Note: the PDK is modified. The flow below ran on ASAP7 with modified .lib files, in which the cells' delays, pin capacitances and power were randomly rescaled. The results are therefore not those of the original ASAP7. The other PDK files (.lef, .gds, wire RC) are unchanged.

### src/rtl/cache_fill_arbiter_pkg.sv
// Shared cache constants, fill FSM state encoding and small address helpers
// used by the cache fill arbiter and its counters.
package cache_fill_arbiter_pkg;

    localparam int ADDR_W      = 16;
    localparam int DATA_W      = 16;
    localparam int BLOCK_BYTES = 16;
    localparam int BLOCK_WORDS = 8;
    localparam int WORD_BYTES  = 2;
    localparam int CNT_W       = $clog2(BLOCK_WORDS);

    localparam logic [ADDR_W-1:0] BLOCK_MASK = ~ADDR_W'(BLOCK_BYTES - 1);

    typedef enum logic [1:0] {
        ST_IDLE   = 2'b00,
        ST_FILL   = 2'b01,
        ST_COMMIT = 2'b10
    } fill_state_e;

    function automatic logic [ADDR_W-1:0] block_base(input logic [ADDR_W-1:0] addr);
        return addr & BLOCK_MASK;
    endfunction

    // Word addresses stay inside the block because idx is only CNT_W bits wide.
    function automatic logic [ADDR_W-1:0] word_addr(input logic [ADDR_W-1:0] base,
                                                    input logic [CNT_W-1:0]  idx);
        return base + (ADDR_W'(idx) * ADDR_W'(WORD_BYTES));
    endfunction

    function automatic logic [BLOCK_WORDS-1:0] word_onehot(input logic [CNT_W-1:0] idx);
        return BLOCK_WORDS'(1) << idx;
    endfunction

endpackage

### src/rtl/cache_fill_arbiter_fill_counter.sv
// Word counter for one block fill: synchronous clear has priority over
// enable; tc_o flags the last word index.
module fill_counter
    import cache_fill_arbiter_pkg::*;
(
    input  logic             clk,
    input  logic             rst,
    input  logic             clr_i,
    input  logic             en_i,
    output logic [CNT_W-1:0] count_o,
    output logic             tc_o
);

    logic [CNT_W-1:0] count_q;
    logic [CNT_W-1:0] count_d;

    // Next count
    always_comb begin
        count_d = count_q;
        if (clr_i) begin
            count_d = '0;
        end else if (en_i) begin
            count_d = count_q + CNT_W'(1);
        end else begin
            count_d = count_q;
        end
    end

    // Count register
    always_ff @(posedge clk or negedge rst) begin
        if (!rst) begin
            count_q <= '0;
        end else begin
            count_q <= count_d;
        end
    end

    assign count_o = count_q;
    assign tc_o    = (count_q == CNT_W'(BLOCK_WORDS - 1));

endmodule

### src/rtl/cache_fill_arbiter.sv
// Arbitrates D-cache and I-cache misses for one memory port and streams an
// 8-word block fill into the owner's arrays, then commits the tag.
module cache_fill_arbiter
    import cache_fill_arbiter_pkg::*;
(
    input  logic                   clk,
    input  logic                   rst,
    input  logic                   dcache_miss,
    input  logic [ADDR_W-1:0]      dcache_miss_addr,
    input  logic                   icache_miss,
    input  logic [ADDR_W-1:0]      icache_miss_addr,
    input  logic                   memory_data_valid,
    input  logic [DATA_W-1:0]      memory_data_out,
    output logic [ADDR_W-1:0]      mem_addr,
    output logic                   mem_enable,
    output logic                   fsm_busy,
    output logic                   fill_owner,
    output logic [DATA_W-1:0]      fill_data,
    output logic                   write_data_array,
    output logic [BLOCK_WORDS-1:0] word_enable,
    output logic                   write_tag_array,
    output logic                   fill_done_d,
    output logic                   fill_done_i
);

    fill_state_e       state_q, state_d;
    logic              owner_q, owner_d;
    logic [ADDR_W-1:0] base_q, base_d;
    logic              issue_done_q, issue_done_d;

    logic              in_fill_s;
    logic              issue_en_s;
    logic              recv_en_s;
    logic [CNT_W-1:0]  issue_cnt_s;
    logic              issue_tc_s;
    logic [CNT_W-1:0]  recv_cnt_s;
    logic              recv_tc_s;

    assign in_fill_s  = (state_q == ST_FILL);
    assign issue_en_s = in_fill_s && !issue_done_q;
    assign recv_en_s  = in_fill_s && memory_data_valid;

    fill_counter u_issue_cnt (
        .clk     (clk),
        .rst     (rst),
        .clr_i   (!in_fill_s),
        .en_i    (issue_en_s),
        .count_o (issue_cnt_s),
        .tc_o    (issue_tc_s)
    );

    fill_counter u_recv_cnt (
        .clk     (clk),
        .rst     (rst),
        .clr_i   (!in_fill_s),
        .en_i    (recv_en_s),
        .count_o (recv_cnt_s),
        .tc_o    (recv_tc_s)
    );

    // State and fill-context registers
    always_ff @(posedge clk or negedge rst) begin
        if (!rst) begin
            state_q      <= ST_IDLE;
            owner_q      <= 1'b0;
            base_q       <= '0;
            issue_done_q <= 1'b0;
        end else begin
            state_q      <= state_d;
            owner_q      <= owner_d;
            base_q       <= base_d;
            issue_done_q <= issue_done_d;
        end
    end

    // Next state and grant: D-cache wins ties; completion counts returns, not cycles
    always_comb begin
        state_d      = state_q;
        owner_d      = owner_q;
        base_d       = base_q;
        issue_done_d = 1'b0;
        case (state_q)
            ST_IDLE: begin
                if (dcache_miss) begin
                    state_d = ST_FILL;
                    owner_d = 1'b1;
                    base_d  = block_base(dcache_miss_addr);
                end else if (icache_miss) begin
                    state_d = ST_FILL;
                    owner_d = 1'b0;
                    base_d  = block_base(icache_miss_addr);
                end else begin
                    state_d = ST_IDLE;
                end
            end
            ST_FILL: begin
                issue_done_d = issue_done_q || (issue_en_s && issue_tc_s);
                if (memory_data_valid && recv_tc_s) begin
                    state_d = ST_COMMIT;
                end else begin
                    state_d = ST_FILL;
                end
            end
            ST_COMMIT: begin
                state_d = ST_IDLE;
            end
            default: begin
                state_d = ST_IDLE;
            end
        endcase
    end

    // Output decode; outputs stay 0 outside the states that drive them
    always_comb begin
        mem_addr         = '0;
        mem_enable       = 1'b0;
        fsm_busy         = 1'b0;
        fill_owner       = 1'b0;
        write_data_array = 1'b0;
        word_enable      = '0;
        write_tag_array  = 1'b0;
        fill_done_d      = 1'b0;
        fill_done_i      = 1'b0;
        case (state_q)
            ST_FILL: begin
                fsm_busy         = 1'b1;
                fill_owner       = owner_q;
                mem_enable       = issue_en_s;
                mem_addr         = issue_en_s ? word_addr(base_q, issue_cnt_s) : '0;
                write_data_array = memory_data_valid;
                word_enable      = memory_data_valid ? word_onehot(recv_cnt_s) : '0;
            end
            ST_COMMIT: begin
                fsm_busy        = 1'b1;
                fill_owner      = owner_q;
                write_tag_array = 1'b1;
                fill_done_d     = owner_q;
                fill_done_i     = !owner_q;
            end
            default: begin
                mem_enable = 1'b0;
            end
        endcase
    end

    assign fill_data = memory_data_out;

endmodule

### config.mk
export PLATFORM = asap7
export DESIGN_NAME = cache_fill_arbiter
export DESIGN_NICKNAME = d
export VERILOG_FILES = /design/src/rtl/cache_fill_arbiter_pkg.sv /design/src/rtl/cache_fill_arbiter_fill_counter.sv /design/src/rtl/cache_fill_arbiter.sv
export SDC_FILE = /design/constraint.sdc
export NUM_CORES = 1
export LEC_CHECK = 0
export ABC_CLOCK_PERIOD_IN_PS = 140
export BC_NLDM_LIB_FILES = /design/modified/asap7sc7p5t_AO_RVT_FF_nldm_211120.lib /design/modified/asap7sc7p5t_INVBUF_RVT_FF_nldm_220122.lib /design/modified/asap7sc7p5t_OA_RVT_FF_nldm_211120.lib /design/modified/asap7sc7p5t_SIMPLE_RVT_FF_nldm_211120.lib /design/modified/asap7sc7p5t_SEQ_RVT_FF_nldm_220123.lib
export BUFFER_PORTS_ARGS = -buffer_cell BUFx2_ASAP7_75t_R
export CELL_PAD_IN_SITES_DETAIL_PLACEMENT = 2
export CELL_PAD_IN_SITES_GLOBAL_PLACEMENT = 2
export CORE_MARGIN = 0.5
export CORE_UTILIZATION = 26
export CORNER = BC
export CTS_BUF_LIST = BUFx16f_ASAP7_75t_R
export CTS_CLUSTER_SIZE = 14
export DETAILED_ROUTE_END_ITERATION = 12
export PLACE_DENSITY = 0.79
export SLEW_MARGIN = 5
export SYNTH_ARGS = -nofsm -noshare
export SYNTH_HDL_FRONTEND = slang
export SYNTH_SLANG_ARGS = --single-unit
### constraint.sdc
# times in ps, capacitances in fF
create_clock -name clk -period 140 [get_ports clk]
set_input_delay 7 -clock clk [delete_from_list [all_inputs] [get_ports clk]]
set_output_delay 7 -clock clk [all_outputs]
set_load 10 [all_outputs]
### asap7_excerpts/config.mk
# Excerpt of asap7/config.mk
# The design's config.mk overrides what is set with ?=.
export DONT_USE_CELLS          = *x1p*_ASAP7* *xp*_ASAP7*
export DONT_USE_CELLS          += SDF* ICG*
export MIN_ROUTING_LAYER       ?= M2
export MIN_CLK_ROUTING_LAYER   ?= M4
export MAX_ROUTING_LAYER       ?= M7
### asap7_excerpts/tech.lef
# Excerpt of asap7/lef/asap7_tech_1x_201209.lef
LAYER M1
  TYPE ROUTING ;
  DIRECTION VERTICAL ;
  PITCH 0.036 ;
  WIDTH 0.018 ;
END M1
LAYER M2
  TYPE ROUTING ;
  DIRECTION HORIZONTAL ;
  WIDTH 0.018 ;
  PITCH 0.045 0.036 ;
END M2
LAYER M3
  TYPE ROUTING ;
  DIRECTION VERTICAL ;
  PITCH 0.036 ;
  WIDTH 0.018 ;
END M3
LAYER M4
  TYPE ROUTING ;
  DIRECTION HORIZONTAL ;
  PITCH 0.048 ;
  WIDTH 0.024 ;
END M4
LAYER M5
  TYPE ROUTING ;
  DIRECTION VERTICAL ;
  PITCH 0.048 ;
  WIDTH 0.024 ;
END M5
LAYER M6
  TYPE ROUTING ;
  DIRECTION HORIZONTAL ;
  PITCH 0.064 ;
  WIDTH 0.032 ;
END M6
LAYER M7
  TYPE ROUTING ;
  DIRECTION VERTICAL ;
  PITCH 0.064 ;
  WIDTH 0.032 ;
  TYPE ROUTING ;
  DIRECTION VERTICAL ;
END M7
# Excerpt of asap7/lef/asap7sc7p5t_28_R_1x_220121a.lef
SITE asap7sc7p5t
  CLASS CORE ;
  SIZE 0.054 BY 0.270 ;
END asap7sc7p5t
### asap7_excerpts/setRC.tcl
# Excerpt of asap7/setRC.tcl
# kohm/um and fF/um, for estimates until the routed wires are extracted.
set_layer_rc -layer M2 -resistance 4.62311E-02 -capacitance 1.84542E-01
set_layer_rc -layer M3 -resistance 3.63251E-02 -capacitance 1.53955E-01
set_layer_rc -layer M4 -resistance 2.03083E-02 -capacitance 1.89434E-01
set_layer_rc -layer M5 -resistance 1.93005E-02 -capacitance 1.71593E-01
set_layer_rc -layer M6 -resistance 1.18619E-02 -capacitance 1.76146E-01
set_layer_rc -layer M7 -resistance 1.25311E-02 -capacitance 1.47030E-01
set_wire_rc -signal -resistance 3.23151E-02 -capacitance 1.73323E-01
set_wire_rc -clock -resistance 5.13971E-02 -capacitance 1.44549E-01
### asap7_excerpts/modified/cells.lib
/* modified .lib: these are not the original PDK's values */
/* An excerpt, not the whole library; the values are the modified ones that the flow read. Cells:
   for some kinds of gate, the type with the most instances after synthesis of run 1. Some cells of
   the worst setup path after layout of run 1 are included. Delay tables are given for some arcs of
   that path, cut to the rows and columns near its slews and loads. The other tables are samples,
   cut to their first index points. All files have the units and conditions of the first. Everything
   else is left out. */
/* /design/modified/asap7sc7p5t_AO_RVT_FF_nldm_211120.lib (modified) */
library (asap7sc7p5t_AO_RVT_FF_nldm_211120) {
  delay_model : table_lookup;
  capacitive_load_unit (1,ff);
  leakage_power_unit : "1pW";
  time_unit : "1ps";
  voltage_unit : "1V";
  input_threshold_pct_fall : 50;
  input_threshold_pct_rise : 50;
  nom_voltage : 0.77;
  output_threshold_pct_fall : 50;
  output_threshold_pct_rise : 50;
  slew_lower_threshold_pct_fall : 10;
  slew_lower_threshold_pct_rise : 10;
  slew_upper_threshold_pct_fall : 90;
  slew_upper_threshold_pct_rise : 90;
  lu_table_template (delay_template_7x7_x1) {
    variable_1 : input_net_transition;
    variable_2 : total_output_net_capacitance;
  }
  power_lut_template (power_template_7x7_x1) {
    variable_1 : input_transition_time;
    variable_2 : total_output_net_capacitance;
  }
  cell (AOI21x1_ASAP7_75t_R) {
    area : 0.11664;
    leakage_power () {
      value : 57.3627;
    }
    pin (Y) {
      direction : output;
      function : "(!A1 * !B) + (!A2 * !B)";
      timing () {
        related_pin : "A1";
        timing_sense : negative_unate;
        timing_type : combinational;
        cell_rise (delay_template_7x7_x1) {
          index_1 ("5, 10, 20");
          index_2 ("0.36, 0.72");
          values ( \
            "4.77451, 5.6035", \
            "5.52668, 6.44826", \
            "6.55577, 7.61692" \
          );
        }
      }
      internal_power () {
        related_pin : "B";
        when : "(!A1 * !A2)";
        rise_power (power_template_7x7_x1) {
          index_1 ("5, 10, 20");
          index_2 ("0.36, 0.72");
          values ( \
            "0.285824, 0.290032", \
            "0.281014, 0.283349", \
            "0.28475, 0.285585" \
          );
        }
      }
    }
    pin (A1) {
      direction : input;
      capacitance : 1.25219;
    }
    pin (A2) {
      direction : input;
      capacitance : 1.10067;
    }
    pin (B) {
      direction : input;
      capacitance : 1.25404;
    }
  }
}
/* /design/modified/asap7sc7p5t_INVBUF_RVT_FF_nldm_220122.lib (modified) */
library (asap7sc7p5t_INVBUF_RVT_FF_nldm_211120) {
  lu_table_template (delay_template_7x7_x1) {
    variable_1 : input_net_transition;
    variable_2 : total_output_net_capacitance;
  }
  cell (BUFx12f_ASAP7_75t_R) {
    area : 0.26244;
    pin (Y) {
      direction : output;
      function : "A";
      timing () {
        related_pin : "A";
        timing_sense : positive_unate;
        timing_type : combinational;
        cell_fall (delay_template_7x7_x1) {
          index_1 ("5, 10, 20");
          index_2 ("11.52, 23.04");
          values ( \
            "14.4189, 17.4209", \
            "16.0711, 19.0959", \
            "19.1852, 22.2279" \
          );
        }
      }
    }
    pin (A) {
      direction : input;
      capacitance : 2.91396;
    }
  }
  cell (BUFx2_ASAP7_75t_R) {
    area : 0.0729;
    leakage_power () {
      value : 53.9267;
    }
    pin (Y) {
      direction : output;
      function : "A";
    }
    pin (A) {
      direction : input;
      capacitance : 0.646287;
    }
  }
  cell (INVx1_ASAP7_75t_R) {
    area : 0.04374;
    leakage_power () {
      value : 34.5732;
    }
    pin (Y) {
      direction : output;
      function : "!A";
      timing () {
        related_pin : "A";
        timing_sense : negative_unate;
        timing_type : combinational;
        cell_fall (delay_template_7x7_x1) {
          index_1 ("20, 40");
          index_2 ("1.44, 2.88");
          values ( \
            "6.50253, 9.1897", \
            "8.33069, 11.9644" \
          );
        }
      }
    }
    pin (A) {
      direction : input;
      capacitance : 0.786273;
    }
  }
}
/* /design/modified/asap7sc7p5t_OA_RVT_FF_nldm_211120.lib (modified) */
library (asap7sc7p5t_OA_RVT_FF_nldm_211120) {
  lu_table_template (delay_template_7x7_x1) {
    variable_1 : input_net_transition;
    variable_2 : total_output_net_capacitance;
  }
  power_lut_template (power_template_7x7_x1) {
    variable_1 : input_transition_time;
    variable_2 : total_output_net_capacitance;
  }
  cell (OA211x2_ASAP7_75t_R) {
    area : 0.11664;
    leakage_power () {
      value : 116.462;
    }
    pin (Y) {
      direction : output;
      function : "(A1 * B * C) + (A2 * B * C)";
      timing () {
        related_pin : "A1";
        timing_sense : positive_unate;
        timing_type : combinational;
        cell_rise (delay_template_7x7_x1) {
          index_1 ("5, 10, 20");
          index_2 ("1.44, 2.88");
          values ( \
            "15.2936, 17.5724", \
            "16.4152, 18.6183", \
            "18.5746, 20.8312" \
          );
        }
      }
      internal_power () {
        related_pin : "C";
        when : "(!A1 * A2 * B)";
        rise_power (power_template_7x7_x1) {
          index_1 ("5, 10, 20");
          index_2 ("1.44, 2.88");
          values ( \
            "0.147541, 0.151398", \
            "0.146173, 0.1499", \
            "0.144475, 0.147623" \
          );
        }
      }
    }
    pin (A1) {
      direction : input;
      capacitance : 0.508696;
    }
    pin (A2) {
      direction : input;
      capacitance : 0.536194;
    }
    pin (B) {
      direction : input;
      capacitance : 0.410796;
    }
    pin (C) {
      direction : input;
      capacitance : 0.420425;
    }
  }
}
/* /design/modified/asap7sc7p5t_SIMPLE_RVT_FF_nldm_211120.lib (modified) */
library (asap7sc7p5t_SIMPLE_RVT_FF_nldm_250407) {
  lu_table_template (delay_template_7x7) {
    variable_1 : input_net_transition;
    variable_2 : total_output_net_capacitance;
  }
  cell (AND3x1_ASAP7_75t_R) {
    area : 0.08748;
    cell_leakage_power : 83.827;
    leakage_power () {
      value : 83.827;
    }
    pin (Y) {
      direction : output;
      function : "(A * B * C)";
      timing () {
        related_pin : "A";
        timing_sense : positive_unate;
        timing_type : combinational;
        cell_rise (delay_template_7x7) {
          index_1 ("5, 10, 20");
          index_2 ("0.72, 1.44");
          values ( \
            "16.9965, 19.7588", \
            "18.3515, 21.0985", \
            "21.0374, 23.7988" \
          );
        }
      }
    }
    pin (A) {
      direction : input;
      capacitance : 0.535724;
    }
    pin (B) {
      direction : input;
      capacitance : 0.502207;
    }
    pin (C) {
      direction : input;
      capacitance : 0.529242;
    }
  }
  cell (NAND2x1_ASAP7_75t_R) {
    area : 0.08748;
    cell_leakage_power : 72.2926;
    leakage_power () {
      value : 72.2926;
    }
    pin (Y) {
      direction : output;
      function : "(!A) + (!B)";
      timing () {
        related_pin : "A";
        timing_sense : negative_unate;
        timing_type : combinational;
        cell_rise (delay_template_7x7) {
          index_1 ("5, 10, 20");
          index_2 ("0.72, 1.44, 2.88");
          values ( \
            "6.9019, 8.68391, 12.1479", \
            "8.36064, 10.1533, 13.6409", \
            "10.9419, 13.0749, 16.7" \
          );
        }
      }
    }
    pin (A) {
      direction : input;
      capacitance : 1.34872;
    }
    pin (B) {
      direction : input;
      capacitance : 1.35069;
    }
  }
  cell (NOR2x1_ASAP7_75t_R) {
    area : 0.08748;
    cell_leakage_power : 31.1936;
    leakage_power () {
      value : 31.1936;
    }
    pin (Y) {
      direction : output;
      function : "(!A * !B)";
    }
    pin (A) {
      direction : input;
      capacitance : 1.22017;
    }
    pin (B) {
      direction : input;
      capacitance : 1.23669;
    }
  }
  cell (NOR2x2_ASAP7_75t_R) {
    area : 0.1458;
    pin (Y) {
      direction : output;
      function : "(!A * !B)";
      timing () {
        related_pin : "B";
        timing_sense : negative_unate;
        timing_type : combinational;
        cell_rise (delay_template_7x7) {
          index_1 ("10, 20, 40");
          index_2 ("1.44, 2.88, 5.76");
          values ( \
            "6.88192, 8.81315, 12.3318", \
            "8.51692, 11.0751, 15.2168", \
            "10.7109, 14.0271, 19.4488" \
          );
        }
      }
    }
    pin (A) {
      direction : input;
      capacitance : 2.36131;
    }
    pin (B) {
      direction : input;
      capacitance : 2.49377;
    }
  }
  cell (OR3x1_ASAP7_75t_R) {
    area : 0.08748;
    cell_leakage_power : 51.6928;
    leakage_power () {
      value : 51.6928;
    }
    pin (Y) {
      direction : output;
      function : "(A) + (B) + (C)";
    }
    pin (A) {
      direction : input;
      capacitance : 0.719065;
    }
    pin (B) {
      direction : input;
      capacitance : 0.674506;
    }
    pin (C) {
      direction : input;
      capacitance : 0.710895;
    }
  }
  cell (OR3x2_ASAP7_75t_R) {
    area : 0.10206;
    pin (Y) {
      direction : output;
      function : "(A) + (B) + (C)";
      timing () {
        related_pin : "B";
        timing_sense : positive_unate;
        timing_type : combinational;
        cell_fall (delay_template_7x7) {
          index_1 ("5, 10, 20");
          index_2 ("2.88, 5.76, 11.52");
          values ( \
            "16.3643, 19.2414, 24.0777", \
            "17.01, 19.8903, 24.7286", \
            "18.3745, 21.2564, 26.0949" \
          );
        }
      }
    }
    pin (A) {
      direction : input;
      capacitance : 0.720028;
    }
    pin (B) {
      direction : input;
      capacitance : 0.674447;
    }
    pin (C) {
      direction : input;
      capacitance : 0.707749;
    }
  }
  cell (TIEHIx1_ASAP7_75t_R) {
    area : 0.04374;
    cell_leakage_power : 1.05511;
    leakage_power () {
      value : 1.05511;
    }
    pin (H) {
      direction : output;
      function : "1";
    }
  }
  cell (XNOR2x2_ASAP7_75t_R) {
    area : 0.16038;
    cell_leakage_power : 199.131;
    leakage_power () {
      value : 199.131;
    }
    pin (Y) {
      direction : output;
      function : "(A * B) + (!A * !B)";
      timing () {
        related_pin : "A";
        timing_sense : non_unate;
        timing_type : combinational;
        cell_rise (delay_template_7x7) {
          index_1 ("5, 10, 20");
          index_2 ("1.44, 2.88, 5.76");
          values ( \
            "22.6015, 25.0729, 29.5101", \
            "23.8609, 26.3382, 30.7709", \
            "26.0651, 28.5393, 32.9834" \
          );
        }
      }
    }
    pin (A) {
      direction : input;
      capacitance : 1.19046;
    }
    pin (B) {
      direction : input;
      capacitance : 1.11577;
    }
  }
}
/* /design/modified/asap7sc7p5t_SEQ_RVT_FF_nldm_220123.lib (modified) */
library (asap7sc7p5t_SEQ_RVT_FF_nldm_220123) {
  lu_table_template (delay_template_7x7) {
    variable_1 : input_net_transition;
    variable_2 : total_output_net_capacitance;
  }
  power_lut_template (passive_power_template_7x1) {
    variable_1 : input_transition_time;
  }
  cell (DFFASRHQNx1_ASAP7_75t_R) {
    area : 0.37908;
    leakage_power () {
      value : 209.738;
    }
    pin (QN) {
      direction : output;
      function : "IQN";
      timing () {
        related_pin : "CLK";
        timing_sense : non_unate;
        timing_type : rising_edge;
        cell_rise (delay_template_7x7) {
          index_1 ("5, 10");
          index_2 ("2.88, 5.76, 11.52");
          values ( \
            "28.7093, 34.7097, 44.9168", \
            "29.6567, 35.6558, 45.8858" \
          );
        }
      }
    }
    pin (CLK) {
      direction : input;
      capacitance : 0.422648;
      internal_power () {
        when : "(!D * !RESETN * !SETN * !QN)";
        rise_power (passive_power_template_7x1) {
          index_1 ("5, 10");
          values ( \
            "0.32112, 0.316474" \
          );
        }
      }
    }
    pin (D) {
      direction : input;
      capacitance : 0.52368;
    }
    pin (RESETN) {
      direction : input;
      capacitance : 0.674444;
    }
    pin (SETN) {
      direction : input;
      capacitance : 0.978146;
    }
    ff (IQN,IQNN) {
      clear : "!SETN";
      clocked_on : "CLK";
      next_state : "!D";
      preset : "!RESETN";
    }
  }
}
(results with the modified .lib)
; ---- After elaboration in Yosys (flattened, before gate mapping)
; Index checks and enable logic that the tools add are counted.
[totals]
reg_bits = 26
out_inout_bits = 47
input_bits = 53
[op_classes]
shift = 1
reduce_logical = 11
muxes = 24
n_addsub = 3
n_eq_ne = 6
[op_table]
columns = operator, n
row1 = 2-to-1 mux 16 bit, 4
row2 = adder 16 x 4 -> 16 bit, 1
row3 = 2-to-1 mux 8 bit, 2
row4 = 2-to-1 mux 1 bit, 12
row5 = 2-to-1 mux 3 bit, 4
row6 = "left shift 1 x 3 -> 8 bit, first input constant", 1
row7 = "adder 3 x 1 -> 3 bit, second input constant", 2
row8 = "equality test 3 bit, second input constant", 2
row9 = logical AND 1 bit, 4
row10 = "!= test 2 x 1 -> 1 bit, second input constant", 2
row11 = case mux 2 bit (2 select lines), 1
row12 = "equality test 2 x 1 -> 1 bit, second input constant", 1
row13 = "equality test 2 bit, second input constant", 1
row14 = logical NOT 1 bit, 2
row15 = logical NOT 2 bit, 1
row16 = 2-to-1 mux 2 bit, 1
row17 = AND reduction 2 bit, 1
row18 = nonzero test 2 bit, 1
row19 = OR reduction 2 bit, 1
row20 = logical OR 1 bit, 1

; ---- Logic depth before layout (Yosys ltp)
; Gate-level depths: netlist of run 1.
[logic_depth]
depth_word = 5
ltp_mapped = 6
depth_no_buf = 3

; ---- By module
; A second synthesis of run 1 with hierarchy kept.
[unflattened]
cells_unflattened = 178
area_unflattened_um2 = 21.885
[modules_own_cells]
columns = module, cells_per_inst, instances, area_each_um2, seq_area_each_um2
row1 = cache_fill_arbiter, 142, 1, 16.811, 6.065
row2 = fill_counter, 18, 2, 2.537, 1.137

; ---- Worst setup path after synthesis of run 1
; OpenSTA, ideal clock, no wires.
[synth_path]
path_type = register to output
start = register state_q[0]
end = output port word_enable[0]
setup_slack_ps = -5.9
required_ps = 133.0
path_stages_with_launch = 5
arrival_time_ps = 138.9
cell_sequence = DFFASRHQNx1 -> INVx2 -> AND3x1 -> BUFx3 -> AND4x1
[synth_between]
elab_chain_cells = 2
[synth_rtl]
columns = element, line_no
row1 = "start, declared", cache_fill_arbiter.sv:26  ; fill_state_e state_q, state_d;
row2 = "start signal, assigned", cache_fill_arbiter.sv:69  ; state_q <= state_d;
row3 = equality test 2 x 1 -> 1 bit, cache_fill_arbiter.sv:124  ; case (state_q)
row4 = 2-to-1 mux 8 bit, cache_fill_arbiter.sv:124
row5 = "end, declared", cache_fill_arbiter.sv:20  ; output logic [BLOCK_WORDS-1:0] word_enable,
; No other way between the ends.

; ---- Worst setup path in the final report of run 1
[layout_path]
start = register state_q[1]
end = output port mem_addr[13]
[layout_between]
elab_chain_cells = 4
[layout_rtl]
columns = element, line_no
row1 = equality test 2 x 1 -> 1 bit *, "cache_fill_arbiter.sv:39, cache_fill_arbiter.sv:124"
row2 = logical AND 1 bit, cache_fill_arbiter.sv:40  ; assign issue_en_s = in_fill_s && !issue_done_q;
row3 = 2-to-1 mux 16 bit, cache_fill_arbiter.sv:129  ; mem_addr = issue_en_s ? word_addr(base_q, issue_cnt_s) : '0;
row4 = 2-to-1 mux 16 bit *, cache_fill_arbiter.sv:124
row5 = "end, declared", cache_fill_arbiter.sv:14  ; output logic [ADDR_W-1:0] mem_addr,
; Every way passes the cells marked *; elsewhere a longest branch is shown, timed or not.

; ---- Use of the excerpt's cells after synthesis of run 1
[synth_cell_usage]
columns = cell_type, n, area_um2
row1 = DFFASRHQNx1, 22, 8.340
row2 = BUFx2, 20, 1.458
row3 = INVx1, 19, 0.831
row4 = AOI21x1, 15, 1.750
row5 = NAND2x1, 15, 1.312
row6 = OA211x2, 14, 1.633
row7 = NOR2x1, 11, 0.962
row8 = NOR2x2, 9, 1.312
row9 = AND3x1, 7, 0.612
row10 = OR3x1, 3, 0.262
row11 = BUFx12f, 1, 0.262
row12 = XNOR2x2, 1, 0.160
row13 = TIEHIx1, 1, 0.044
row14 = other types (12), 26, 2.726
row15 = total, 164, 21.666

; ---- Cell delays on the worst setup path of the routed design of run 1
; Extracted parasitics: loads include the wires, and delays are computed at the effective capacitance, not at the whole load.
[layout_launch]
path_type = register to output
launch_clock_arrival_ps = 30.4
[layout_arcs]
columns = cell_type, arc, edges, input_wire_delay_ps, in_slew_ps, load_fF, cell_delay_ps
row1 = DFFASRHQNx1, CLK -> QN, rise -> rise, 0.0, 9.5, 4.65, 33.1
row2 = INVx1, A -> Y, rise -> fall, 0.3, 24.3, 1.86, 7.7
row3 = OR3x2, B -> Y, fall -> fall, 0.2, 9.9, 6.95, 20.5
row4 = BUFx12f, A -> Y, fall -> fall, 0.8, 15.8, 20.36, 17.9
row5 = NOR2x2, B -> Y, fall -> rise, 6.0, 24.2, 1.57, 9.2
row6 = BUFx6f, A -> Y, rise -> rise, 0.1, 11.7, 10.10, 17.2
[layout_path_end]
arrival_time_ps = 144.3
required_ps = 133.0
setup_slack_ps = -11.3

(results with the modified .lib)
==> metrics.md, run 1 <==
| Metric | Value |
|---|---|
| Outcome | `finished, violations left` |
| Failing checks | `negative setup slack` |
| Max-slew violations | `0` |
| Final setup margin | `-11.3 ps` |
| Max cap viols | `0` |
| Hold violation count in the final report | `0` |
| DRT iter0 DRCs | `20` |
| Sequential fraction of the synthesis area | `38.5%` |
| Final cell count without fillers | `301` |
| Post-synth cell types | `25` |
| Synth Instances | `164` |
| Placed cell count | `291` |
| Combinational share of power | `68.0%` |
| Die X | `10.1 um` |
| Crit path time final | `151 ps` |
| Core Area | `80.8 um2` |
| GRT Total Usage | `6.02%` |
| CTS H-tree depth | `1` |
| DRC viols | `0` |
| CP Capture Type | `output port` |
| Fmax | `6610 MHz` |
| Worst Path Arrival | `144 ps` |
| Worst setup SP type | `flip-flop` |
| GPL Wtd Cong | `0.527` |
| Power density over cell area | `76400 nW/um2` |
| Vias in the first global route | `1716` |
| CTS root buffer | `BUFx16f` |
| Grt total ovfl | `0` |
| WL final | `476 um` |
| Buffers on Ports | `58` |
| Crit Path Class | `flip-flop to output port` |
| CP required | `133 ps` |
| Peak fanout along the critical path | `8` |
| Pre-CTS WS | `7.10 ps` |
| Sw Pwr | `1.31 mW` |
| Nets | `289` |
| Routed wire per std cell | `1.58 um` |
| CTS Buffer Depth | `2` |
| Via density | `5.60` |
| Avg Inst Size Synth | `0.132 um2` |
| Die ar. | `103 um2` |
| Die Y | `10.1 um` |
| Final Cycle Share | `108%` |
| Pin count of the biggest net entering global routing | `23` |
| Setup tns final | `-175 ps` |
| Clock-pin slew on the worst setup and hold paths | `9 ps` |
| Post-synthesis sequential element count | `22` |
| Share of layout cells above drive strength 1 | `50.6%` |
| Pint | `1.10 mW` |
| CTS Sinks | `22` |
| RSZ-0062 raised after global routing | `true` |
| Ys Warns | `1` |
| Skew final | `2.12 ps` |
| Commonest non-fill, non-tap cell in the layout | `BUFx6f` |
| Commonest cells after routing, fill and taps aside | `32 x BUFx6f, 31 x BUFx2, 22 x DFFASRHQNx1, 22 x TIEHIx1, 20 x INVx1` |
| Worst slew pin tran | `67.9 ps` |
| TritonCTS clock tree | `built` |
| Initial Util | `26.8%` |
| Tightest Hold Check Type | `input pin to flip-flop` |
| HPWL Detailed | `365 um` |
| Switching part of the total power | `54.3%` |
| Site row count | `33` |
| M2 wire length | `185 um` |
| IR drop worst, VDD | `0.0153 V` |
| Total CTS buffers | `3` |
| # setup viols final | `23` |
| Mapped Area | `21.7 um2` |
| Pleak | `15.6 nW` |
| WL M3 | `230 um` |
| Fillcell total | `492` |
| Clock share of power | `9.5%` |
| IO Count | `100` |
| Power share of the sequential group | `22.5%` |
| Detail Route Antenna Nets | `0` |
| Drt first pass iters | `2` |
| DR WL M4 | `33 um` |
| Fin util | `39.0%` |
| Multi-input logic area | `10.3 um2` |
| Ant diodes | `0` |
| First-pass GRT wire length | `770 um` |
| Hold_ws | `0.419 ps` |
| Max_slew headroom | `78.8%` |
| Register area | `8.34 um2` |
| Via count | `1687` |
| Synth-to-Final Area Change | `45.4%` |
| Clock latency on the worst-skew pair | `30 ps` |
[logic make-up (layout without fill, tap and decap cells)]
| kind of cell | after synthesis | after routing | synth area share, % |
|---|---|---|---|
| buf+inv | 48 | 98 | 15.4 |
| compound gates | 38 | 38 | 20.7 |
| simple gates | 53 | 53 | 24.3 |
| flops | 22 | 22 | 38.5 |
| xor+xnor | 1 | 1 | 0.740 |
| other cells | 2 | 23 | 0.404 |
[stage by stage]
step	cell area [um2]	total power [mW]
2_1_floorplan	22.7	1.71
3_3_place_gp	27.3	1.89
3_5_place_dp	27.3	1.90
4_1_cts	31.1	2.38
5_1_grt	31.5	2.48
6_report	31.5	2.41
[worst paths after layout]
| check | start | end | slack [ps] | depth (start not counted) |
|---|---|---|---|---|
| setup / recovery | state_q[1] | mem_addr[13] | -11 | 5 |
| max in group asynchronous | rst | base_q[9] | 120 | 2 |
| hold / removal | icache_miss_addr[7] | base_q[7] | 0.4 | 4 |
| setup reg to reg | state_q[1] | base_q[12] | 24 | 4 |
| hold reg to reg | base_q[4] | base_q[4] | 26 | 1 |
| min in group asynchronous | rst | u_issue_cnt.count_o[2] | 5 | 2 |
[sequential cells by signal, summed over array words and instances, names as in the netlist]
signal and cells:
base_q 12, issue_done_q 1, owner_q 1, state_q 2
u_issue_cnt.count_o 3, u_recv_cnt.count_o 3
[worst max-delay path, cell delays in order (launching register included)]
cell and delay, ps:
DFFASRHQNx1 33, INVx1 8, OR3x2 20, BUFx12f 18
NOR2x2 9, BUFx6f 17
[repair_timing]
action,4_1_cts,5_1_grt
pin swaps,9,4
resized for setup,91,3
hold endpoints to repair,23,0
setup buffers,1,3
setup endpoints to repair,29,29
hold buffers,2,0
[power groups by stage]
stage	registers, mW	logic (mW)	clock network (mW)
floorplan	0.539	1.17	0
global placement	0.545	1.35	0
detailed placement	0.548	1.36	0
CTS	0.545	1.61	0.233
global route	0.552	1.69	0.238
finish	0.542	1.64	0.229
[layout make-up]
class / instances / share of cell area, %
inverter: 21 / 3.01
clock buffer: 3 / 3.06
multi-input combinational: 92 / 32.7
clock inverter: 1 / 0.139
timing repair buffer: 73 / 25.3
tie: 23 / 3.19
sequential: 22 / 26.5
tap: 66 / 6.11
[Yosys cell counts]
library cell / count / share of area, %
BUFx6f: 2 / 1.3
AO31x2: 1 / 1.1
INVx2: 2 / 0.54
AND2x2: 1 / 0.40
AO21x1: 2 / 0.81
BUFx3: 3 / 1.2
XNOR2x2: 1 / 0.74
TIELOx1: 1 / 0.20
OA211x2: 14 / 7.5
BUFx12f: 1 / 1.2
AND3x1: 7 / 2.8
BUFx2: 20 / 6.7
OA21x2: 5 / 2.4
AOI21x1: 15 / 8.1
OR4x1: 1 / 0.47
BUFx4f: 1 / 0.54
DFFASRHQNx1: 22 / 38
AOI211x1: 1 / 0.81
NOR2x1: 11 / 4.4
NOR2x2: 9 / 6.1
INVx1: 19 / 3.8
TIEHIx1: 1 / 0.20
OR3x1: 3 / 1.2
AND4x1: 6 / 2.8
NAND2x1: 15 / 6.1
[layer usage]
metal	part of all wire [%]	global-route usage [%]
M5	5.7	2.40
M3	48	12.1
M2	39	13.0
M6	0	0.202
M4	6.9	1.66
M7	0	0
No activity file was read; power rests on OpenSTA's default activity.
==> run 2: changes to the inputs <==
Settings changed: CTS_BUF_LIST BUFx16f_ASAP7_75t_R to BUFx2_ASAP7_75t_R BUFx4_ASAP7_75t_R BUFx8_ASAP7_75t_R, PLACE_DENSITY 0.79 to 0.8, SYNTH_HIERARCHICAL set to 1, SYNTH_MINIMUM_KEEP_SIZE set to 0, TNS_END_PERCENT set to 50.
(results with the modified .lib)
==> run 2 against run 1 <==
Via count increased by 11%. Sequential share of layout area down 1.0 points. Final area increased by 4.1%. Sequential cell count is the same. Critical path type unchanged. The run ends with negative hold slack, negative setup slack unresolved. Wire length grew 14%. Register-to-register slack lost 32 ps. Largest power group unchanged.
==> metrics.md, run 2 <==
| Metric | Value |
|---|---|
| Post-synthesis sequential element count | `22 (unchanged)` |
| Commonest cells after routing, fill and taps aside | `59 x BUFx2, 31 x BUFx6f, 30 x INVx1` |
| Skew final | `2.61 ps (+0.485 ps)` |
| CTS Sinks | `22 (unchanged)` |
| Sw Pwr | `1.10 mW (-15%)` |
| Commonest cells post-synth | `31 x INVx1, 22 x DFFASRHQNx1, 18 x BUFx2, 14 x AOI21x1, 14 x NOR2x1` |
| Switching part of the total power | `56.0% (+1.7 points)` |
| Power share of the sequential group | `25.7% (+3.2 points)` |
| Hold_ws | `-0.240 ps (-0.659 ps)` |
| DRT iter0 DRCs | `28 (+40%)` |
| CP Capture Type | `output port` |
| Fmax | `6290 MHz (-4.8%)` |
| Post-synth cell types | `24 (-4.0%)` |
| Final Cycle Share | `113% (+5.4 points)` |
| Max cap viols | `0 (unchanged)` |
| Final setup margin | `-18.9 ps (-7.58 ps)` |
| CTS Buffer Depth | `2 (unchanged)` |
| Synth Instances | `178 (+8.5%)` |
| Drt first pass iters | `2 (unchanged)` |
| Synth-to-Final Area Change | `49.8%` |
| Simple-Gate Fraction of Synth Area | `24.3% (-0.043 points)` |
| Synth top area share | `38.1% (-0.38 points)` |
| Avg Inst Size Synth | `0.123 um2 (-6.9%)` |
| Max-slew violations | `0 (unchanged)` |
| Sequential fraction of the synthesis area | `38.1% (-0.38 points)` |
| Grt total ovfl | `0 (unchanged)` |
| Commonest non-fill, non-tap cell in the layout | `BUFx2` |
| Setup tns final | `-379 ps (-204 ps)` |
| Area share of fa/ha/maj cells after synthesis | `0% (unchanged)` |
| Ys flop type | `DFFASRHQNx1` |
| RSZ-0062 raised after global routing | `true` |
| Worst setup SP type | `flip-flop` |
| Share of layout cells above drive strength 1 | `50.5% (-0.093 points)` |
| Combinational share of power | `69.8% (+1.8 points)` |
| Top reg by flops | `base_q` |
| Placed cell count | `304 (+4.5%)` |
| Multi-input logic area | `10.2 um2 (-0.43%)` |
| Detail Route Antenna Nets | `0 (unchanged)` |
| Hold violation count in the final report | `1 (+1)` |
| Max_slew headroom | `79.9% (+1.1 points)` |
| M4 GRT Util | `1.33% (-0.33 points)` |
| Largest cells by area after synthesis | `DFFASRHQNx1 38%, AOI21x1 7.5%, OA211x2 6.9%, INVx1 6.2%, BUFx2 6.0%` |
| Clock-pin slew on the worst setup and hold paths | `26 ps (+17 ps)` |
| Pre-CTS WS | `6.78 ps (-0.317 ps)` |
| Pint | `0.868 mW (-21%)` |
| HPWL Detailed | `384 um (+5.3%)` |
| Core Area | `81.3 um2 (+0.60%)` |
| Crit path time final | `159 ps (+7.58 ps)` |
| Final Power | `1.97 mW (-18%)` |
| Ys Warns | `34 (+33)` |
| Failing checks | `negative hold slack, negative setup slack` |
| Final instance area | `32.8 um2 (+4.1%)` |
| TritonCTS clock tree | `built` |
| Site row count | `33 (unchanged)` |
| Most Used Layer, Global Route | `M3` |
| Final cell count without fillers | `341 (+13%)` |
| Worst Path Arrival | `152 ps (+8 ps)` |
| IR drop worst, VDD | `0.0104 V (-32%)` |
| Worst slew pin tran | `64.4 ps (-3.41 ps)` |
| Power density over cell area | `60200 nW/um2 (-21%)` |
| Via count | `1875 (+11%)` |
| Mapped Area | `21.9 um2 (+1.0%)` |
| Fillcell total | `526 (+6.9%)` |
| CP required | `133 ps (about the same)` |
| Flop2flop setup slack | `-8 ps (-32 ps)` |
| Largest register FFs | `12 (unchanged)` |
| Worst flop-to-flop path startpoint | `state_q[0]` |
| Register area | `8.34 um2 (unchanged)` |
| Total CTS buffers | `3 (unchanged)` |
| Initial Util | `26.9% (+0.11 points)` |
| WL final | `542 um (+14%)` |
| First-pass GRT wire length | `871 um (+13%)` |
| Routed wire per std cell | `1.59 um (+0.51%)` |
| Pin count of the biggest net entering global routing | `23 (unchanged)` |
| CTS H-tree depth | `1 (unchanged)` |
| Die Y | `10.2 um (+0.45%)` |
| Clock latency on the worst-skew pair | `35 ps (+5 ps)` |
| Outcome | `finished, violations left` |
| Clock share of power | `4.5% (-5.0 points)` |
| Vias in the first global route | `1986 (+16%)` |
| Die X | `10.2 um (+0.45%)` |
| Via density | `5.50 (-1.9%)` |
| Largest area contributor in the netlist | `DFFASRHQNx1` |
| Ant diodes | `0 (unchanged)` |
| DRC viols | `0 (unchanged)` |
| Pleak | `16.2 nW (+3.9%)` |
| Post-synthesis async set-or-reset flop share | `100% (unchanged)` |
| Most frequent cell after synthesis | `INVx1` |
| Post-synthesis xor/xnor area fraction | `2.33% (+1.6 points)` |
| Main combinational cell family by area after synthesis | `simple AND/OR/NAND/NOR gates` |
| M2 usage | `13.9% (+0.87 points)` |
| DP Area | `27.6 um2 (+1.1%)` |
| Tightest Hold Check Type | `input pin to asynchronous set/reset pin` |
| Peak fanout along the critical path | `4 (-4)` |
| Crit Path Class | `flip-flop to output port` |
| CTS root buffer | `BUFx2` |
| # setup viols final | `29 (+26%)` |
| GRT Total Usage | `6.62% (+0.60 points)` |
| GPL Wtd Cong | `0.500 (-5.1%)` |
| R2r worst-path depth | `6 (+2)` |
| Nets | `329 (+14%)` |
| Die ar. | `104 um2 (+0.91%)` |
| IO Count | `100 (unchanged)` |
| Post-synthesis compound-gate area fraction | `19.1% (-1.5 points)` |
| M3 usage | `13.9% (+1.8 points)` |
| Buffers on Ports | `58 (unchanged)` |
| Capturing point of the worst reg2reg path | `base_q[4]` |
## run 2: changes by cell type in the layout (fill, tap and decap cells not counted), moves of 3 or more
cell | before | now
AND4x2 | 6 | 3
BUFx16f | 3 | 0
AND2x2 | 0 | 7
INVx1 | 20 | 30
NOR2x1 | 11 | 14
NOR2x2 | 9 | 4
BUFx2 | 31 | 59
## run 2: per-stage QoR
stage               hold slack (ps)  utilization [%]
floorplan                     -3.48                -
global placement               14.2             34.0
detailed placement             14.2             34.0
CTS                          0.0191             39.8
global route                  0.160             40.3
finish                       -0.240             40.3
## run 2: worst max-delay path by stage
stage	cells after the start	to	slack [ps]	start
3_5_place_dp	5	mem_addr[3]	7	state_q[1]
6_report	4	word_enable[1]	-19	state_q[0]
3_3_place_gp	5	mem_addr[1]	8	state_q[1]
4_1_cts	5	word_enable[1]	-19	u_recv_cnt/count_o[2]
5_1_grt	4	word_enable[1]	-24	state_q[0]
2_1_floorplan	4	word_enable[6]	2	state_q[0]
## run 2: logic make-up (layout without fill, tap and decap cells)
kind of cell / Yosys count / after routing
XOR/XNOR: 3 / 3
flip-flops: 22 / 22
AND/OR/NAND/NOR: 57 / 57
AO/OA/AOI/OAI: 36 / 36
other: 4 / 23
buffers and inverters: 56 / 134
## run 2: critical path, cell delays in order (launching register included)
cell and delay (ps):
DFFASRHQNx1 35, INVx2 7, AND4x1 31, AND3x1 24, BUFx6f 18
## run 2: layer usage
layer	vias up	wire length (um)
M7	-	0
M2	999	193
M5	4	38
M4	71	32
M6	0	0
M1	719	-
M3	82	277
## run 2: repair_timing
action,4_1_cts,5_1_grt
setup endpoints to repair,30,32
pin swaps,3,3
hold buffers,27,1
endpoints found under the hold margin,35,1
setup buffers,3,2
resized for setup,86,5
## run 2: layout make-up
type | instances | area share [%]
Multi-Input combinational cell | 96 | 31.3
Tie cell | 23 | 3.07
Clock buffer | 3 | 0.667
Clock inverter | 1 | 0.133
Tap cell | 66 | 5.87
Inverter | 32 | 4.40
Timing Repair Buffer | 98 | 29.2
Sequential cell | 22 | 25.4
## run 2: power by group through the flow
stage               sequential, mW  clock (mW)  combinational [mW]
global route                 0.517      0.0985                1.42
floorplan                    0.514           0               0.964
detailed placement           0.514           0                1.14
global placement             0.512           0                1.13
CTS                          0.507      0.0917                1.37
finish                       0.507      0.0884                1.38
==> run 3: changes to the inputs <==
Settings changed: ABC_CLOCK_PERIOD_IN_PS 140 to 170.
Clock period 140 ps to 170 ps, I/O delays scaled along.
(results with the modified .lib)
==> run 3 against run 2 <==
The run now ends clean. Count of clock-buffer cells in the layout unchanged. Clock power shrank 21%. Setup slack gained 24 ps. Core utilization shrank 3.3 points. Total power is 27% lower. Register-to-register slack gained 25 ps. Final area decreased by 8.3%. Die area unchanged. Combinational power fell by 31%. Sequential cell count is the same. Critical endpoint is now fill_owner. Largest cell class unchanged.
==> metrics.md, run 3 (same netlist as run 2, synthesis figures left out) <==
| Metric | Value |
|---|---|
| IR drop worst, VDD | `0.00690 V (-34%)` |
| CTS H-tree depth | `1 (unchanged)` |
| Initial Util | `26.9% (unchanged)` |
| CTS root buffer | `BUFx2` |
| Max-slew violations | `0 (unchanged)` |
| Max cap viols | `0 (unchanged)` |
| Pleak | `14.0 nW (-14%)` |
| Crit path time final | `165 ps` |
| CP Capture Type | `output port` |
| CP required | `162 ps (+28 ps)` |
| WL final | `515 um (-5.0%)` |
| CTS Buffer Depth | `2 (unchanged)` |
| Crit Path Class | `flip-flop to output port` |
| # setup viols final | `0 (-100%)` |
| Skew final | `2.69 ps (+0.0803 ps)` |
| Site row count | `33 (unchanged)` |
| Die ar. | `104 um2 (unchanged)` |
| Vias in the first global route | `1873 (-5.7%)` |
| Fin util | `37.0% (-3.3 points)` |
| Crit-path leading delay family | `buffers and inverters` |
| Hold violation count in the final report | `0 (-1)` |
| HPWL Detailed | `383 um (-0.44%)` |
| Critical Path, Cell by Cell | `BUFx3 > XOR2x2 > AND2x2 > BUFx2` |
| Largest register FFs | `12 (unchanged)` |
| Pre-CTS WS | `32.1 ps (+25.3 ps)` |
| Via count | `1813 (-3.3%)` |
| Critical-path top delay cell | `DFFASRHQNx1` |
| Top reg by flops | `base_q` |
| Max_slew headroom | `78.4% (-1.5 points)` |
| DRC viols | `0 (unchanged)` |
| Final Power | `1.45 mW (-27%)` |
| Largest stage delay, worst path | `34 ps (about the same)` |
| Pin count of the biggest net entering global routing | `23 (unchanged)` |
| Worst slew pin tran | `69.2 ps (+4.73 ps)` |
| IO Count | `100 (unchanged)` |
| Routed wire per std cell | `1.54 um (-3.3%)` |
| TritonCTS clock tree | `built` |
| GRT Total Usage | `6.48% (-0.15 points)` |
| Power density over cell area | `48200 nW/um2 (-20%)` |
| CTS Sinks | `22 (unchanged)` |
| Total CTS buffers | `3 (unchanged)` |
| Share of layout cells above drive strength 1 | `47.2% (-3.3 points)` |
| Fmax | `6050 MHz` |
| Worst setup SP type | `flip-flop` |
| Buffers on Ports | `58 (unchanged)` |
| Commonest non-fill, non-tap cell in the layout | `BUFx2` |
| Commonest cells after routing, fill and taps aside | `78 x BUFx2, 31 x INVx1, 22 x DFFASRHQNx1, 22 x TIEHIx1, 16 x BUFx3` |
| Grt total ovfl | `0 (unchanged)` |
| RSZ-0062 raised after global routing | `false` |
| Nets | `324 (-1.5%)` |
| GPL Wtd Cong | `0.499 (-0.20%)` |
| Outcome | `complete, no violations` |
| Synth-to-Final Area Change | `37.4%` |
| Final setup margin | `4.65 ps (+23.5 ps)` |
| Clock latency on the worst-skew pair | `35 ps (about the same)` |
| Setup tns final | `0 ps (+379 ps)` |
| Worst Path Arrival | `157 ps (+5 ps)` |
| Final Cycle Share | `97.3%` |
| Die Y | `10.2 um (unchanged)` |
| Buf/Inv on CP | `2 (unchanged)` |
| Final cell count without fillers | `335 (-1.8%)` |
| Placed cell count | `301 (-0.99%)` |
| Drt first pass iters | `2 (unchanged)` |
| Die X | `10.2 um (unchanged)` |
| Peak fanout along the critical path | `4 (unchanged)` |
| First-pass GRT wire length | `844 um (-3.1%)` |
| Tightest Hold Check Type | `input pin to asynchronous set/reset pin` |
| DRT iter0 DRCs | `19 (-32%)` |
| Core Area | `81.3 um2 (unchanged)` |
| Clock-pin slew on the worst setup and hold paths | `25 ps (about the same)` |
| Ant diodes | `0 (unchanged)` |
| Detail Route Antenna Nets | `0 (unchanged)` |
| Via density | `5.41 (-1.6%)` |
run 3: cell count changes in the layout (fill, tap and decap cells not counted), sizes merged:
cell  delta
BUF      -5
INV      -1
run 3: area by class of cell:
class	instances	area, um2
Clock buffer	3	0.219
Fill cell	550	51.2
Inverter	32	1.41
Multi-Input combinational cell	96	10.0
Sequential cell	22	8.34
Tap cell	66	1.92
Tie cell	23	1.01
Timing Repair Buffer	93	7.16
run 3: where the power goes:
part / internal (mW) / switching (mW)
clock: 0.0174 / 0.0521
combinational: 0.258 / 0.695
sequential: 0.311 / 0.115
total: 0.587 / 0.862
run 3: repair_timing:
item	in CTS	in global routing
endpoints found under the hold margin	36	0
pin swaps	0	1
gates resized for setup	3	10
endpoints found under the setup margin	17	11
hold buffers	27	0
setup buffers	4	0
run 3: path summary, 6_finish.rpt:
kind	depth (start not counted)	slack, ps	startpoint	end
worst max-delay path	4	5	state_q[0]	fill_owner
worst min-delay path	2	0.6	rst	base_q[12]
worst max register to register	6	17	state_q[0]	base_q[11]
worst min register to register	1	26	base_q[15]	base_q[15]
max in group asynchronous	2	155	rst	u_recv_cnt/count_o[1]
min in group clk	4	6	memory_data_valid	state_q[0]
run 3: per-layer routing:
layer	GRT usage, %	routed length [um]	vias up
M3	13.9	260	80
M1	-	-	707
M5	2.97	39	8
M2	13.2	191	958
M7	0	0	-
M4	1.13	23	60
M6	0.266	0	0
run 3: stage by stage:
stage / area [um2] / hold WS, ps
2_1_floorplan: 22.7 / -1.98
3_3_place_gp: 27.3 / 17.2
3_5_place_dp: 27.3 / 17.2
4_1_cts: 29.8 / 1.89
5_1_grt: 30.1 / 0.125
6_report: 30.1 / 0.603
run 3: worst reg2reg max path, delay by kind of cell (launching register included):
kind / cells / stage delay (ps)
flip-flops: 1 / 34
AO/OA/AOI/OAI: 3 / 62
buffers and inverters: 3 / 49
